File: config.mk
export PLATFORM = ihp-sg13g2
export DESIGN_NAME = account_tx_flat
export DESIGN_NICKNAME = d
export VERILOG_FILES = /design/src/rtl/account_tx_pkg.sv /design/src/rtl/account_tx_if.sv /design/src/rtl/account_tx_lfsr24.sv /design/src/rtl/account_tx.sv /design/src/flat_wrapper.sv
export SDC_FILE = /design/constraint.sdc
export NUM_CORES = 1
export LEC_CHECK = 0
export ABC_AREA = 1
export BUFFER_PORTS_ARGS = -buffer_cell sg13g2_buf_4
export CORE_MARGIN = 20
export CORE_UTILIZATION = 50
export CTS_CLUSTER_DIAMETER = 60
export CTS_CLUSTER_SIZE = 8
export DETAILED_ROUTE_END_ITERATION = 10
export PLACE_DENSITY = 0.74
export SLEW_MARGIN = 10
export SYNTH_ARGS = -nofsm -noshare
export SYNTH_HDL_FRONTEND = slang
export SYNTH_SLANG_ARGS = --single-unit
File: constraint.sdc
create_clock -name clk1 -period 2 [get_ports clk1]
set_input_delay 0.1 -clock clk1 [delete_from_list [all_inputs] [get_ports clk1]]
set_output_delay 0.1 -clock clk1 [all_outputs]
set_load 0.02 [all_outputs]
File: src/rtl/account_tx_pkg.sv
// Shared types and constants for the account record transmitter: FSM encoding,
// run length, LFSR geometry and the polynomial step used by lfsr24.
package account_tx_pkg;

  typedef enum logic [1:0] {
    ST_IDLE = 2'd0,
    ST_SEND = 2'd1,
    ST_GAP  = 2'd2,
    ST_DONE = 2'd3
  } state_t;

  localparam int TOTAL_RECORDS = 4000;
  localparam int CNT_W         = 12;
  localparam int LFSR_W        = 24;

  // An all-zero LFSR would lock up, so a zero seed is replaced by this value.
  localparam logic [LFSR_W-1:0] ZERO_SEED_SUB = 24'h000001;

  function automatic logic [LFSR_W-1:0] lfsr_step(input logic [LFSR_W-1:0] l);
    return {l[22:0], l[23] ^ l[22] ^ l[21] ^ l[16]};
  endfunction

endpackage

File: src/rtl/account_tx_if.sv
// Record stream between the transmitter (master) and its sink (slave).
// A record moves on any rising edge where in_valid and ready are both high.
interface account_tx_if #(
  parameter int DSIZE = 8
) ();

  logic             in_valid;
  logic             ready;
  logic [DSIZE-1:0] in_account;
  logic [DSIZE-1:0] in_A;
  logic [DSIZE-1:0] in_T;

  modport master (
    output in_valid,
    output in_account,
    output in_A,
    output in_T,
    input  ready
  );

  modport slave (
    input  in_valid,
    input  in_account,
    input  in_A,
    input  in_T,
    output ready
  );

endinterface

File: src/rtl/account_tx_lfsr24.sv
// 24-bit Fibonacci LFSR; load has priority over step, value is the register.
// One-cycle latency from load/step to value; no backpressure of its own.
module lfsr24
  import account_tx_pkg::*;
(
  input  logic              clk1,
  input  logic              rst_n,
  input  logic              load,
  input  logic [LFSR_W-1:0] seed,
  input  logic              step,
  output logic [LFSR_W-1:0] value
);

  logic [LFSR_W-1:0] r_lfsr;

  always_ff @(posedge clk1 or negedge rst_n) begin
    if (!rst_n) begin
      r_lfsr <= ZERO_SEED_SUB;
    end else if (load) begin
      r_lfsr <= seed;
    end else if (step) begin
      r_lfsr <= lfsr_step(r_lfsr);
    end
  end

  assign value = r_lfsr;

endmodule

File: src/rtl/account_tx.sv
// Sends TOTAL pseudo-random records per run over a valid/ready stream, with an
// optional idle gap after each transfer; records and in_valid hold while ready is low.
module account_tx
  import account_tx_pkg::*;
#(
  parameter int DSIZE = 8,
  parameter int TOTAL = TOTAL_RECORDS
) (
  input  logic              clk1,
  input  logic              rst_n,
  input  logic              start,
  input  logic [LFSR_W-1:0] seed,
  input  logic [1:0]        gap,
  account_tx_if.master      bus,
  output logic              busy,
  output logic              done,
  output logic [CNT_W-1:0]  sent_cnt
);

  localparam logic [CNT_W-1:0] TOTAL_C = CNT_W'(TOTAL);

  state_t            r_state;
  logic              r_in_valid;
  logic [LFSR_W-1:0] r_rec;
  logic              r_busy;
  logic              r_done;
  logic [CNT_W-1:0]  r_sent_cnt;
  logic [1:0]        r_gap;
  logic [1:0]        r_gap_cnt;

  state_t            w_state_nxt;
  logic              w_in_valid_nxt;
  logic [LFSR_W-1:0] w_rec_nxt;
  logic              w_busy_nxt;
  logic              w_done_nxt;
  logic [CNT_W-1:0]  w_cnt_nxt;
  logic [1:0]        w_gap_nxt;
  logic [1:0]        w_gap_cnt_nxt;
  logic              w_load;
  logic              w_step;
  logic              w_xfer;
  logic [CNT_W-1:0]  w_cnt_inc;
  logic [LFSR_W-1:0] w_seed_eff;
  logic [LFSR_W-1:0] w_lfsr;

  assign w_seed_eff = (seed == '0) ? ZERO_SEED_SUB : seed;
  assign w_xfer     = r_in_valid & bus.ready;
  assign w_cnt_inc  = r_sent_cnt + 1'b1;

  lfsr24 u_lfsr (
    .clk1  (clk1),
    .rst_n (rst_n),
    .load  (w_load),
    .seed  (w_seed_eff),
    .step  (w_step),
    .value (w_lfsr)
  );

  always_ff @(posedge clk1 or negedge rst_n) begin
    if (!rst_n) begin
      r_state <= ST_IDLE;
    end else begin
      r_state <= w_state_nxt;
    end
  end

  // The record register always holds the LFSR value that will be presented next
  // cycle, so the outputs stay registered while still tracking the stepped LFSR.
  always_comb begin
    w_state_nxt    = r_state;
    w_in_valid_nxt = r_in_valid;
    w_rec_nxt      = r_rec;
    w_busy_nxt     = r_busy;
    w_done_nxt     = 1'b0;
    w_cnt_nxt      = r_sent_cnt;
    w_gap_nxt      = r_gap;
    w_gap_cnt_nxt  = r_gap_cnt;
    w_load         = 1'b0;
    w_step         = 1'b0;

    case (r_state)
      ST_IDLE: begin
        if (start) begin
          w_state_nxt    = ST_SEND;
          w_in_valid_nxt = 1'b1;
          w_rec_nxt      = w_seed_eff;
          w_busy_nxt     = 1'b1;
          w_cnt_nxt      = '0;
          w_gap_nxt      = gap;
          w_load         = 1'b1;
        end
      end

      ST_SEND: begin
        if (w_xfer) begin
          w_step    = 1'b1;
          w_cnt_nxt = w_cnt_inc;
          if (w_cnt_inc == TOTAL_C) begin
            w_state_nxt    = ST_DONE;
            w_in_valid_nxt = 1'b0;
            w_rec_nxt      = '0;
            w_done_nxt     = 1'b1;
          end else if (r_gap == 2'd0) begin
            w_rec_nxt = lfsr_step(w_lfsr);
          end else begin
            w_state_nxt    = ST_GAP;
            w_in_valid_nxt = 1'b0;
            w_rec_nxt      = '0;
            w_gap_cnt_nxt  = r_gap - 2'd1;
          end
        end
      end

      ST_GAP: begin
        if (r_gap_cnt == 2'd0) begin
          w_state_nxt    = ST_SEND;
          w_in_valid_nxt = 1'b1;
          w_rec_nxt      = w_lfsr;
        end else begin
          w_gap_cnt_nxt = r_gap_cnt - 2'd1;
        end
      end

      ST_DONE: begin
        w_state_nxt = ST_IDLE;
        w_busy_nxt  = 1'b0;
      end

      default: begin
        w_state_nxt    = ST_IDLE;
        w_in_valid_nxt = 1'b0;
        w_rec_nxt      = '0;
        w_busy_nxt     = 1'b0;
      end
    endcase
  end

  always_ff @(posedge clk1 or negedge rst_n) begin
    if (!rst_n) begin
      r_in_valid <= 1'b0;
      r_rec      <= '0;
      r_busy     <= 1'b0;
      r_done     <= 1'b0;
      r_sent_cnt <= '0;
      r_gap      <= '0;
      r_gap_cnt  <= '0;
    end else begin
      r_in_valid <= w_in_valid_nxt;
      r_rec      <= w_rec_nxt;
      r_busy     <= w_busy_nxt;
      r_done     <= w_done_nxt;
      r_sent_cnt <= w_cnt_nxt;
      r_gap      <= w_gap_nxt;
      r_gap_cnt  <= w_gap_cnt_nxt;
    end
  end

  assign bus.in_valid   = r_in_valid;
  assign bus.in_account = DSIZE'(r_rec[7:0]);
  assign bus.in_A       = DSIZE'(r_rec[15:8]);
  assign bus.in_T       = DSIZE'(r_rec[23:16]);
  assign busy           = r_busy;
  assign done           = r_done;
  assign sent_cnt       = r_sent_cnt;

endmodule
File: src/flat_wrapper.sv
// flat-port wrapper written by rule: the top's interface ports become plain ports
module account_tx_flat import account_tx_pkg::*;
#(
  parameter int DSIZE = 8,
  parameter int TOTAL = TOTAL_RECORDS
)
  (clk1, rst_n, start, seed, gap, busy, done, sent_cnt, bus_in_valid, bus_in_account, bus_in_A, bus_in_T, bus_ready);
  account_tx_if #(.DSIZE(DSIZE)) bus_i ();
  input  logic clk1;
  input  logic rst_n;
  input  logic start;
  input  logic [LFSR_W-1:0] seed;
  input  logic [1:0] gap;
  output logic busy;
  output logic done;
  output logic [CNT_W-1:0] sent_cnt;
  output wire logic [$bits(bus_i.in_valid)-1:0] bus_in_valid;
  output wire logic [$bits(bus_i.in_account)-1:0] bus_in_account;
  output wire logic [$bits(bus_i.in_A)-1:0] bus_in_A;
  output wire logic [$bits(bus_i.in_T)-1:0] bus_in_T;
  input wire logic [$bits(bus_i.ready)-1:0] bus_ready;
  assign bus_in_valid = bus_i.in_valid;
  assign bus_in_account = bus_i.in_account;
  assign bus_in_A = bus_i.in_A;
  assign bus_in_T = bus_i.in_T;
  assign bus_i.ready = bus_ready;
  account_tx #(.DSIZE(DSIZE), .TOTAL(TOTAL)) u_core (.clk1(clk1), .rst_n(rst_n), .start(start), .seed(seed), .gap(gap), .bus(bus_i), .busy(busy), .done(done), .sent_cnt(sent_cnt));
endmodule
# Word level (Yosys, flattened, before mapping)
# Cells that the tools add are included.
[op_classes] n_addsub=3 eq_ne=11 muxes=37 n_bitwise=4 reduce_logical=16
[op_table] op="24-bit 2-to-1 mux" count=8
[op_table] op="24-bit case mux with 3 select lines" count=1
[op_table] op="24-bit zero test" count=1
[op_table] op="12-bit 2-to-1 mux" count=2
[op_table] op="12-bit case mux with 2 select lines" count=1
[op_table] op="2-bit 2-to-1 mux" count=9
[op_table] op="12-bit by 1-bit adder with 12-bit output (second input constant)" count=1
[op_table] op="12-bit == test (second input constant)" count=1
[op_table] op="1-bit 2-to-1 mux" count=12
[op_table] op="5-bit AND reduction" count=2
[op_table] op="2-bit inequality test (second input constant)" count=4
[op_table] op="2-bit case mux with 4 select lines" count=1
[op_table] op="4-bit AND reduction" count=2
[op_table] op="2-bit nonzero test" count=4
[op_table] op="2-bit zero test" count=3
[op_table] op="2-bit == test (second input constant)" count=2
[op_table] op="2-bit by 1-bit inequality test with 1-bit output (second input constant)" count=2
[op_table] op="2-bit case mux with 2 select lines" count=1
[op_table] op="2-bit AND reduction" count=2
[op_table] op="2-bit by 1-bit subtractor with 2-bit output (second input constant)" count=2
[op_table] op="3-bit by 2-bit inequality test with 1-bit output (second input constant)" count=1
[op_table] op="1-bit case mux with 3 select lines" count=1
[op_table] op="3-bit AND reduction" count=1
[op_table] op="3-bit nonzero test" count=1
[op_table] op="4 further kinds" count=6
[word_totals] regBits=69 in_bits=30 wordCells=80

# Depth between registers and ports, before layout
# Gate-level depths: netlist of run 1.
[depth] ltp_word=7 mapped_depth=10

# Cells and area by module
# A second synthesis of run 1 with hierarchy kept.
[hier_totals] hier_cells=430 hier_area_um2=6633.4
[modules_own_cells] mod="account_tx" n_inst=1 cells_per_inst=293 area_each_um2=4492.5 seq_area_each_um2=2204.5
[modules_own_cells] mod="lfsr24" n_inst=1 cells_per_inst=137 area_each_um2=2140.9 seq_area_each_um2=1175.7

# Worst setup path after synthesis of run 1
# OpenSTA, ideal clock, no wires.
[synth_timing] kind="flip-flop to flip-flop" start="register u_core.r_sent_cnt[8] (netlist: u_core.sent_cnt[8])" end="register u_core.r_rec[22]" arrival_time_ns=1.008 path_slack_ns=0.869 stages_incl_launch_ff=9 n_path_buf=2 period_less_slack_ns=1.131 cell_sequence="dfrbpq_1 nand3_1 nor2_1 nand3_1 nand4_1 buf_4 buf_8 nand3_1 a21oi_1"
[synth_via] elab_chain_cells=5
[synth_rtl] element="start: declaration" line="account_tx.sv:27" text="logic [CNT_W-1:0] r_sent_cnt;"
[synth_rtl] element="start signal: assignment" line="account_tx.sv:152" text="r_sent_cnt <= w_cnt_nxt;"
[synth_rtl] element="12-bit by 1-bit adder with 12-bit output" line="account_tx.sv:48" text="assign w_cnt_inc = r_sent_cnt + 1'b1;"
[synth_rtl] element="12-bit == test" line="account_tx.sv:98" text="if (w_cnt_inc == TOTAL_C) begin"
[synth_rtl] element="24-bit 2-to-1 mux" line="account_tx.sv:98"
[synth_rtl] element="24-bit 2-to-1 mux" line="account_tx.sv:95" text="if (w_xfer) begin"
[synth_rtl] element="24-bit case mux with 3 select lines" line="account_tx.sv:81" text="case (r_state)"
[synth_rtl] element="end signal: assignment" line="account_tx.sv:149" text="r_rec <= w_rec_nxt;"
[synth_rtl] element="end: declaration" line="account_tx.sv:24" text="logic [LFSR_W-1:0] r_rec;"
# Every way passes these cells. The select of a mux whose other input is x is not followed.
# A chain may end at the register's enable or synchronous reset.

# Worst setup path in the final report of run 1
[layout_timing] start="register u_core.r_sent_cnt[8] (netlist: u_core.sent_cnt[8])" end="register u_core.r_rec[20]"
# Same word-level chain as after synthesis.

==> impl_metrics.tcl, run 1 <==
set metrics [dict create \
    syn_area_mm2 0.006586 \
    wl_metal4_um 731 \
    drtPass1Iterations 4 \
    fill_cells 607 \
    ys_top_cells_by_area "dfrbpq_1 (51%), a221oi_1 (9.0%), nor2_1 (5.1%)" \
    r2r_slack_ps 370 \
    crit_arrival_ps 1840 \
    htree_levels 4 \
    synth.avg_cell_area_um2 15.68 \
    startpoint "u_core.sent_cnt[8]$_DFFE_PN0P_" \
    power.leakage_nw 310.1 \
    wl_mm 14.32 \
    status "complete, but fails checks" \
    rsz0062_at_grt "no" \
    cp.required_ps 2210 \
    whs_ps 82.40 \
    ys_types 29 \
    violations "fanout limit" \
    finClkSkew_ps 8.889 \
    synth_nets 450 \
    r2r_start "u_core.sent_cnt[8]$_DFFE_PN0P_" \
    hp-class "primary input to flip-flop" \
    wl_per_cell_um 25.39 \
    cts_root_buf "buf_4" \
    viasPerCell 6.296 \
    max_freq_mhz 614.3 \
    antenna_found_initial 0 \
    dieArea_mm2 0.02395 \
    start_util 0.5259 \
    ios 69 \
    path_max_fanout 8 \
    cp-start-kind "flip-flop" \
    grt_remaining_overflow 0 \
    dr_wl_metal3_mm 6.086 \
    post-cts-setup-buffer-count 0 \
    cts_made_buffers 17 \
    setup_ws_ps 372.1 \
    fin_crit_ps 1628 \
    switching_share 0.3098 \
    die_w_um 154.8 \
    r2r_end "u_core.r_rec[20]$_DFFE_PN0P_" \
    p_seq_frac 0.492 \
    cts_tree "built" \
    yosysMostFrequentCell "dfrbpq_1" \
    cts.clk_slew.worst_paths_ps 30 \
    finalCritPeriodShare 0.8139 \
    cap_violations 0 \
    synth_common_cells "dfrbpq_1 (69), inv_1 (58), nor2_1 (46), a221oi_1 (41), a21oi_1 (35)" \
    tap_cells 0 \
    comb_power_share 0.340 \
    drive_gt1_frac 0.1773 \
    tns_ps 0 \
    cp-endpoint "u_core.r_rec[20]$_DFFE_PN0P_" \
    grt_start_max_net_pins 17 \
    seq_area_frac_synth 0.5132 \
    gp_congestion 0.4842 \
    reg2reg_depth 9 \
    hold_violations 0 \
    cellPowerDensity_mw_per_mm2 707.4 \
    rows 29 \
    yosysWarningCount 1 \
    critPathKind "flip-flop to flip-flop" \
    drv_fanout 1 \
    p_sw_mw 1.869 \
    cts_sinks 69 \
    drt_iter0_markers 245 \
    die_h_um 154.8 \
    design.core.area_mm2 0.01252 \
    numPortBuffers 68 \
    p_int_mw 4.163 \
    hold_start "seed[0]" \
    nets 585 \
    route.detailed.drc 0 \
    antenna_left 0 \
    syn_inst 420 \
    place_ws_ps 408.7 \
    grt_pass1_wl_mm 23.05 \
    diodes 0 \
    metal2_length_mm 7.497 \
    end_kind "flip-flop" \
    vdd.ir_drop.worst_uv 10780 \
    grt_util_all_layers 0.08341 \
    clock_latency_ps 340 \
    slew_viol_final 0 \
    hpwlAfterDp_mm 10.90 \
    synth_largest_area_cell "dfrbpq_1" \
    ys_seq_elements 69 \
    ctsLongestPathBuffers 2 \
    holdPathStages 4 \
    yosys.area.top_type_share 0.5132 \
    areaGrowthSynthToFinish_pct 29.48 \
    tightest_slew_ps 420.2 \
    slew_headroom 0.8324 \
    clockPowerShare 0.168 \
    ys.flop_type "dfrbpq_1" \
    setup_violations 0 \
    grt_pass1_vias 3588 \
    vias 3551 \
]
==> metal layers <==
metal	vias up	part of all wire	track usage
Metal1	1790	-	-
Metal2	1630	0.52	0.2154
Metal3	129	0.43	0.1287
Metal4	2	0.051	0
Metal5	-	0.00028	0
==> critical path: stages, from the launching register on <==
cell and delay [ps]:
dfrbpq_1 210, nand3_1 140, nor2_1 130, nand2_1 80, nand2b_1 60, nand4_1 350
buf_1 220, buf_1 180, nand3_1 70, a21oi_1 70
==> worst min path at each step <==
stage	endpoint	slack [ps]
2_1_floorplan	u_core.bus.in_valid$_DFFE_PN0P_	200
3_3_place_gp	u_core.r_gap[0]$_DFFE_PN0P_	270
3_5_place_dp	u_core.r_gap[0]$_DFFE_PN0P_	280
4_1_cts	u_core.u_lfsr.value[0]$_DFFE_PN1P_	70
5_1_grt	u_core.u_lfsr.value[0]$_DFFE_PN1P_	90
6_report	u_core.u_lfsr.value[0]$_DFFE_PN1P_	80
==> layout make-up <==
| cell class | instances | area [um2] | share of cell area |
|---|---|---|---|
| sequential | 69 | 3380 | 0.3964 |
| multi-input combinational | 266 | 2604 | 0.3053 |
| timing repair buffer | 142 | 1769 | 0.2074 |
| clock buffer | 17 | 391.9 | 0.04596 |
| inverter | 59 | 323.0 | 0.03787 |
| clock inverter | 11 | 59.88 | 0.007021 |
==> stage by stage <==
stage / util / cells / area (um2) / total power, mW
after floorplan: - / 420 / 6586 / 4.189
after global placement: 0.6097 / 509 / 7635 / 4.938
after detailed placement: 0.6097 / 509 / 7635 / 4.999
after CTS: 0.6810 / 564 / 8528 / 6.066
after global routing: 0.6810 / 564 / 8528 / 6.385
final: 0.6810 / 564 / 8528 / 6.032
==> layout by cell type (no fill, tap or decap), drive strengths merged <==
master,n
a22oi,7
nand3,32
a21oi,35
nand2b,7
o21ai,11
mux2,1
a21o,2
dfrbpq,69
xor2,1
and2,3
nand4,5
nor2,52
inv,70
xnor2,3
nand3b,1
nor3,24
dlygate4sd3,27
nor2b,5
a221oi,41
buf,132
nand2,36
==> logic make-up after synthesis <==
family	count (synthesis)	synth area share
and+or+nand+nor	165	0.2146
xor gates and xnor gates	4	0.008816
AOI/OAI and AO/OA	96	0.1691
buffers and inverters	85	0.09146
muxes	1	0.002755
DFF	69	0.5132
==> power groups by stage <==
stage               registers, mW  logic, mW  clock network, mW
floorplan                    3.07       1.12                  0
global route                 3.02       2.28               1.09
CTS                          2.97       2.08               1.03
global placement             2.97       1.97                  0
finish                       2.97       2.05               1.02
detailed placement           2.99       2.01                  0
==> sequential cells by signal, indices dropped and copies added (netlist names) <==
signal	cells
u_core.bus.in_valid	1
u_core.busy	1
u_core.done	1
u_core.r_gap	2
u_core.r_gap_cnt	2
u_core.r_rec	24
u_core.r_state	2
u_core.sent_cnt	12
u_core.u_lfsr.value	24
==> what timing repair did <==
action,4_1_cts,5_1_grt
gates resized for setup,0,0
endpoints found under the hold margin,30,0
hold buffers,27,0
Power figures use the tool's default switching activity.
==> run 2, diff against run 1 <==
==> constraint.sdc (replaced) <==
create_clock -name clk1 -period 1.55 [get_ports clk1]
set_input_delay 0.0775 -clock clk1 [delete_from_list [all_inputs] [get_ports clk1]]
set_output_delay 0.0775 -clock clk1 [all_outputs]
set_load 0.02 [all_outputs]
==> impl_metrics.tcl, run 2 (synthesized netlist as in run 1, its figures left out) <==
set metrics [dict create \
    cap_violations 0 \
    grt_start_max_net_pins 17 \
    cellPowerDensity_mw_per_mm2 910.7 \
    fin_crit_ps 1377 \
    switching_share 0.3090 \
    p_seq_frac 0.488 \
    grt_pass1_vias 3624 \
    tns_ps 0 \
    hp-class "primary input to flip-flop" \
    post_dp_cell_area_mm2 0.007733 \
    cts_sinks 69 \
    grt_pass1_wl_mm 23.32 \
    wl_per_cell_um 25.54 \
    die_h_um 154.8 \
    route.detailed.drc 0 \
    drive_gt1_frac 0.1902 \
    p_sw_mw 2.429 \
    tap_cells 0 \
    r2r_slack_ps 170 \
    clock_latency_ps 340 \
    hpwlAfterDp_mm 11.22 \
    viasPerCell 6.168 \
    dp_cells 518 \
    drt_iter0_markers 229 \
    rsz0062_at_grt "no" \
    path_max_fanout 8 \
    fill_cells 594 \
    end_kind "flip-flop" \
    ctsLongestPathBuffers 2 \
    ios 69 \
    finClkSkew_ps 4.832 \
    cts_root_buf "buf_4" \
    drv_fanout 1 \
    nets 594 \
    grt_util_all_layers 0.08570 \
    antenna_left 0 \
    hold_violations 0 \
    mostFrequentLayoutCells "buf_4 (70), inv_1 (69), dfrbpq_1 (69)" \
    design.core.area_mm2 0.01252 \
    p_int_mw 5.431 \
    r2r_start "u_core.r_state[0]$_DFFE_PN0P_" \
    die_w_um 154.8 \
    place_ws_ps 134.3 \
    slew_headroom 0.8671 \
    max_freq_mhz 726.0 \
    htree_levels 4 \
    power.leakage_nw 306.9 \
    setup_violations 0 \
    critPathKind "flip-flop to flip-flop" \
    cts.clk_slew.worst_paths_ps 30 \
    wl_mm 14.63 \
    startpoint "u_core.r_state[0]$_DFFE_PN0P_" \
    rows 29 \
    areaGrowthSynthToFinish_pct 31.05 \
    start_util 0.5259 \
    status "complete, but fails checks" \
    vdd.ir_drop.worst_uv 8040 \
    setup_ws_ps 172.6 \
    hold_start "seed[0]" \
    final-instance-count-excl-fill 573 \
    comb_power_share 0.346 \
    clockPowerShare 0.166 \
    gp_congestion 0.4812 \
    crit_arrival_ps 1580 \
    antenna_found_initial 0 \
    postLayoutCoreUtil 0.6892 \
    numPortBuffers 68 \
    dieArea_mm2 0.02395 \
    drtPass1Iterations 4 \
    cp-start-kind "flip-flop" \
    slew_viol_final 0 \
    diodes 0 \
    mostFrequentLayoutCell "buf_4" \
    violations "fanout limit" \
    grt_remaining_overflow 0 \
    cts_tree "built" \
    vias 3534 \
    cts_made_buffers 17 \
    fin_area_mm2 0.008631 \
    cp.required_ps 1760 \
    finalCritPeriodShare 0.8886 \
    tightest_slew_ps 333.2 \
]
run 2: worst paths after layout:
kind	to	depth (start not counted)
max	u_core.r_rec[10]$_DFFE_PN0P_	8
max reg2reg	u_core.r_rec[10]$_DFFE_PN0P_	8
min	u_core.u_lfsr.value[0]$_DFFE_PN1P_	4
min in group asynchronous	u_core.done$_DFF_PN0_	2
max in group asynchronous	u_core.u_lfsr.value[19]$_DFFE_PN0P_	4
min reg2reg	u_core.r_gap_cnt[1]$_DFFE_PN0P_	2
run 2: critical path, cell delays in order, from the launching register on:
cell	delay, ps
dfrbpq_1	240
inv_1	60
nor2_2	110
inv_1	110
nor3_2	130
buf_1	180
buf_1	210
nand3_1	130
a21oi_1	90
run 2: what timing repair did:
action | CTS | global route
resized for setup | 0 | 2
endpoints found under the setup margin | 0 | 13
endpoints found under the hold margin | 49 | 0
setup buffers | 0 | 0
hold buffers | 27 | 0
run 2: layer usage:
layer | vias up | routed length [um] | GRT usage
Metal2 | 1574 | 7822 | 0.2313
Metal3 | 152 | 5924 | 0.1220
Metal4 | 0 | 885 | 0.003458
Metal1 | 1808 | - | -
Metal5 | - | 0 | 0
run 2: through the flow:
| stage | hold slack [ps] | power, mW |
|---|---|---|
| finish | 52.50 | 7.860 |
| global route | 40.36 | 8.308 |
| global placement | 247.8 | 6.435 |
| floorplan | 174.5 | 5.405 |
| detailed placement | 248.9 | 6.528 |
| CTS | 36.55 | 7.906 |
run 2: cell type report:
cell class | count | area [um2] | share of cell area
multi-input cells | 266 | 2607 | 0.3021
clock buffers | 17 | 391.9 | 0.04541
inverters | 59 | 323.0 | 0.03742
repair buffers | 151 | 1869 | 0.2165
clock inverters | 11 | 59.88 | 0.006937
flip-flops and latches | 69 | 3380 | 0.3916
run 2: power groups by stage:
stage | combinational [mW] | clock, mW | sequential (mW)
after floorplan | 1.45 | 0 | 3.96
after global placement | 2.60 | 0 | 3.84
after detailed placement | 2.67 | 0 | 3.86
after CTS | 2.74 | 1.33 | 3.83
after global routing | 3.01 | 1.41 | 3.89
final | 2.72 | 1.31 | 3.84
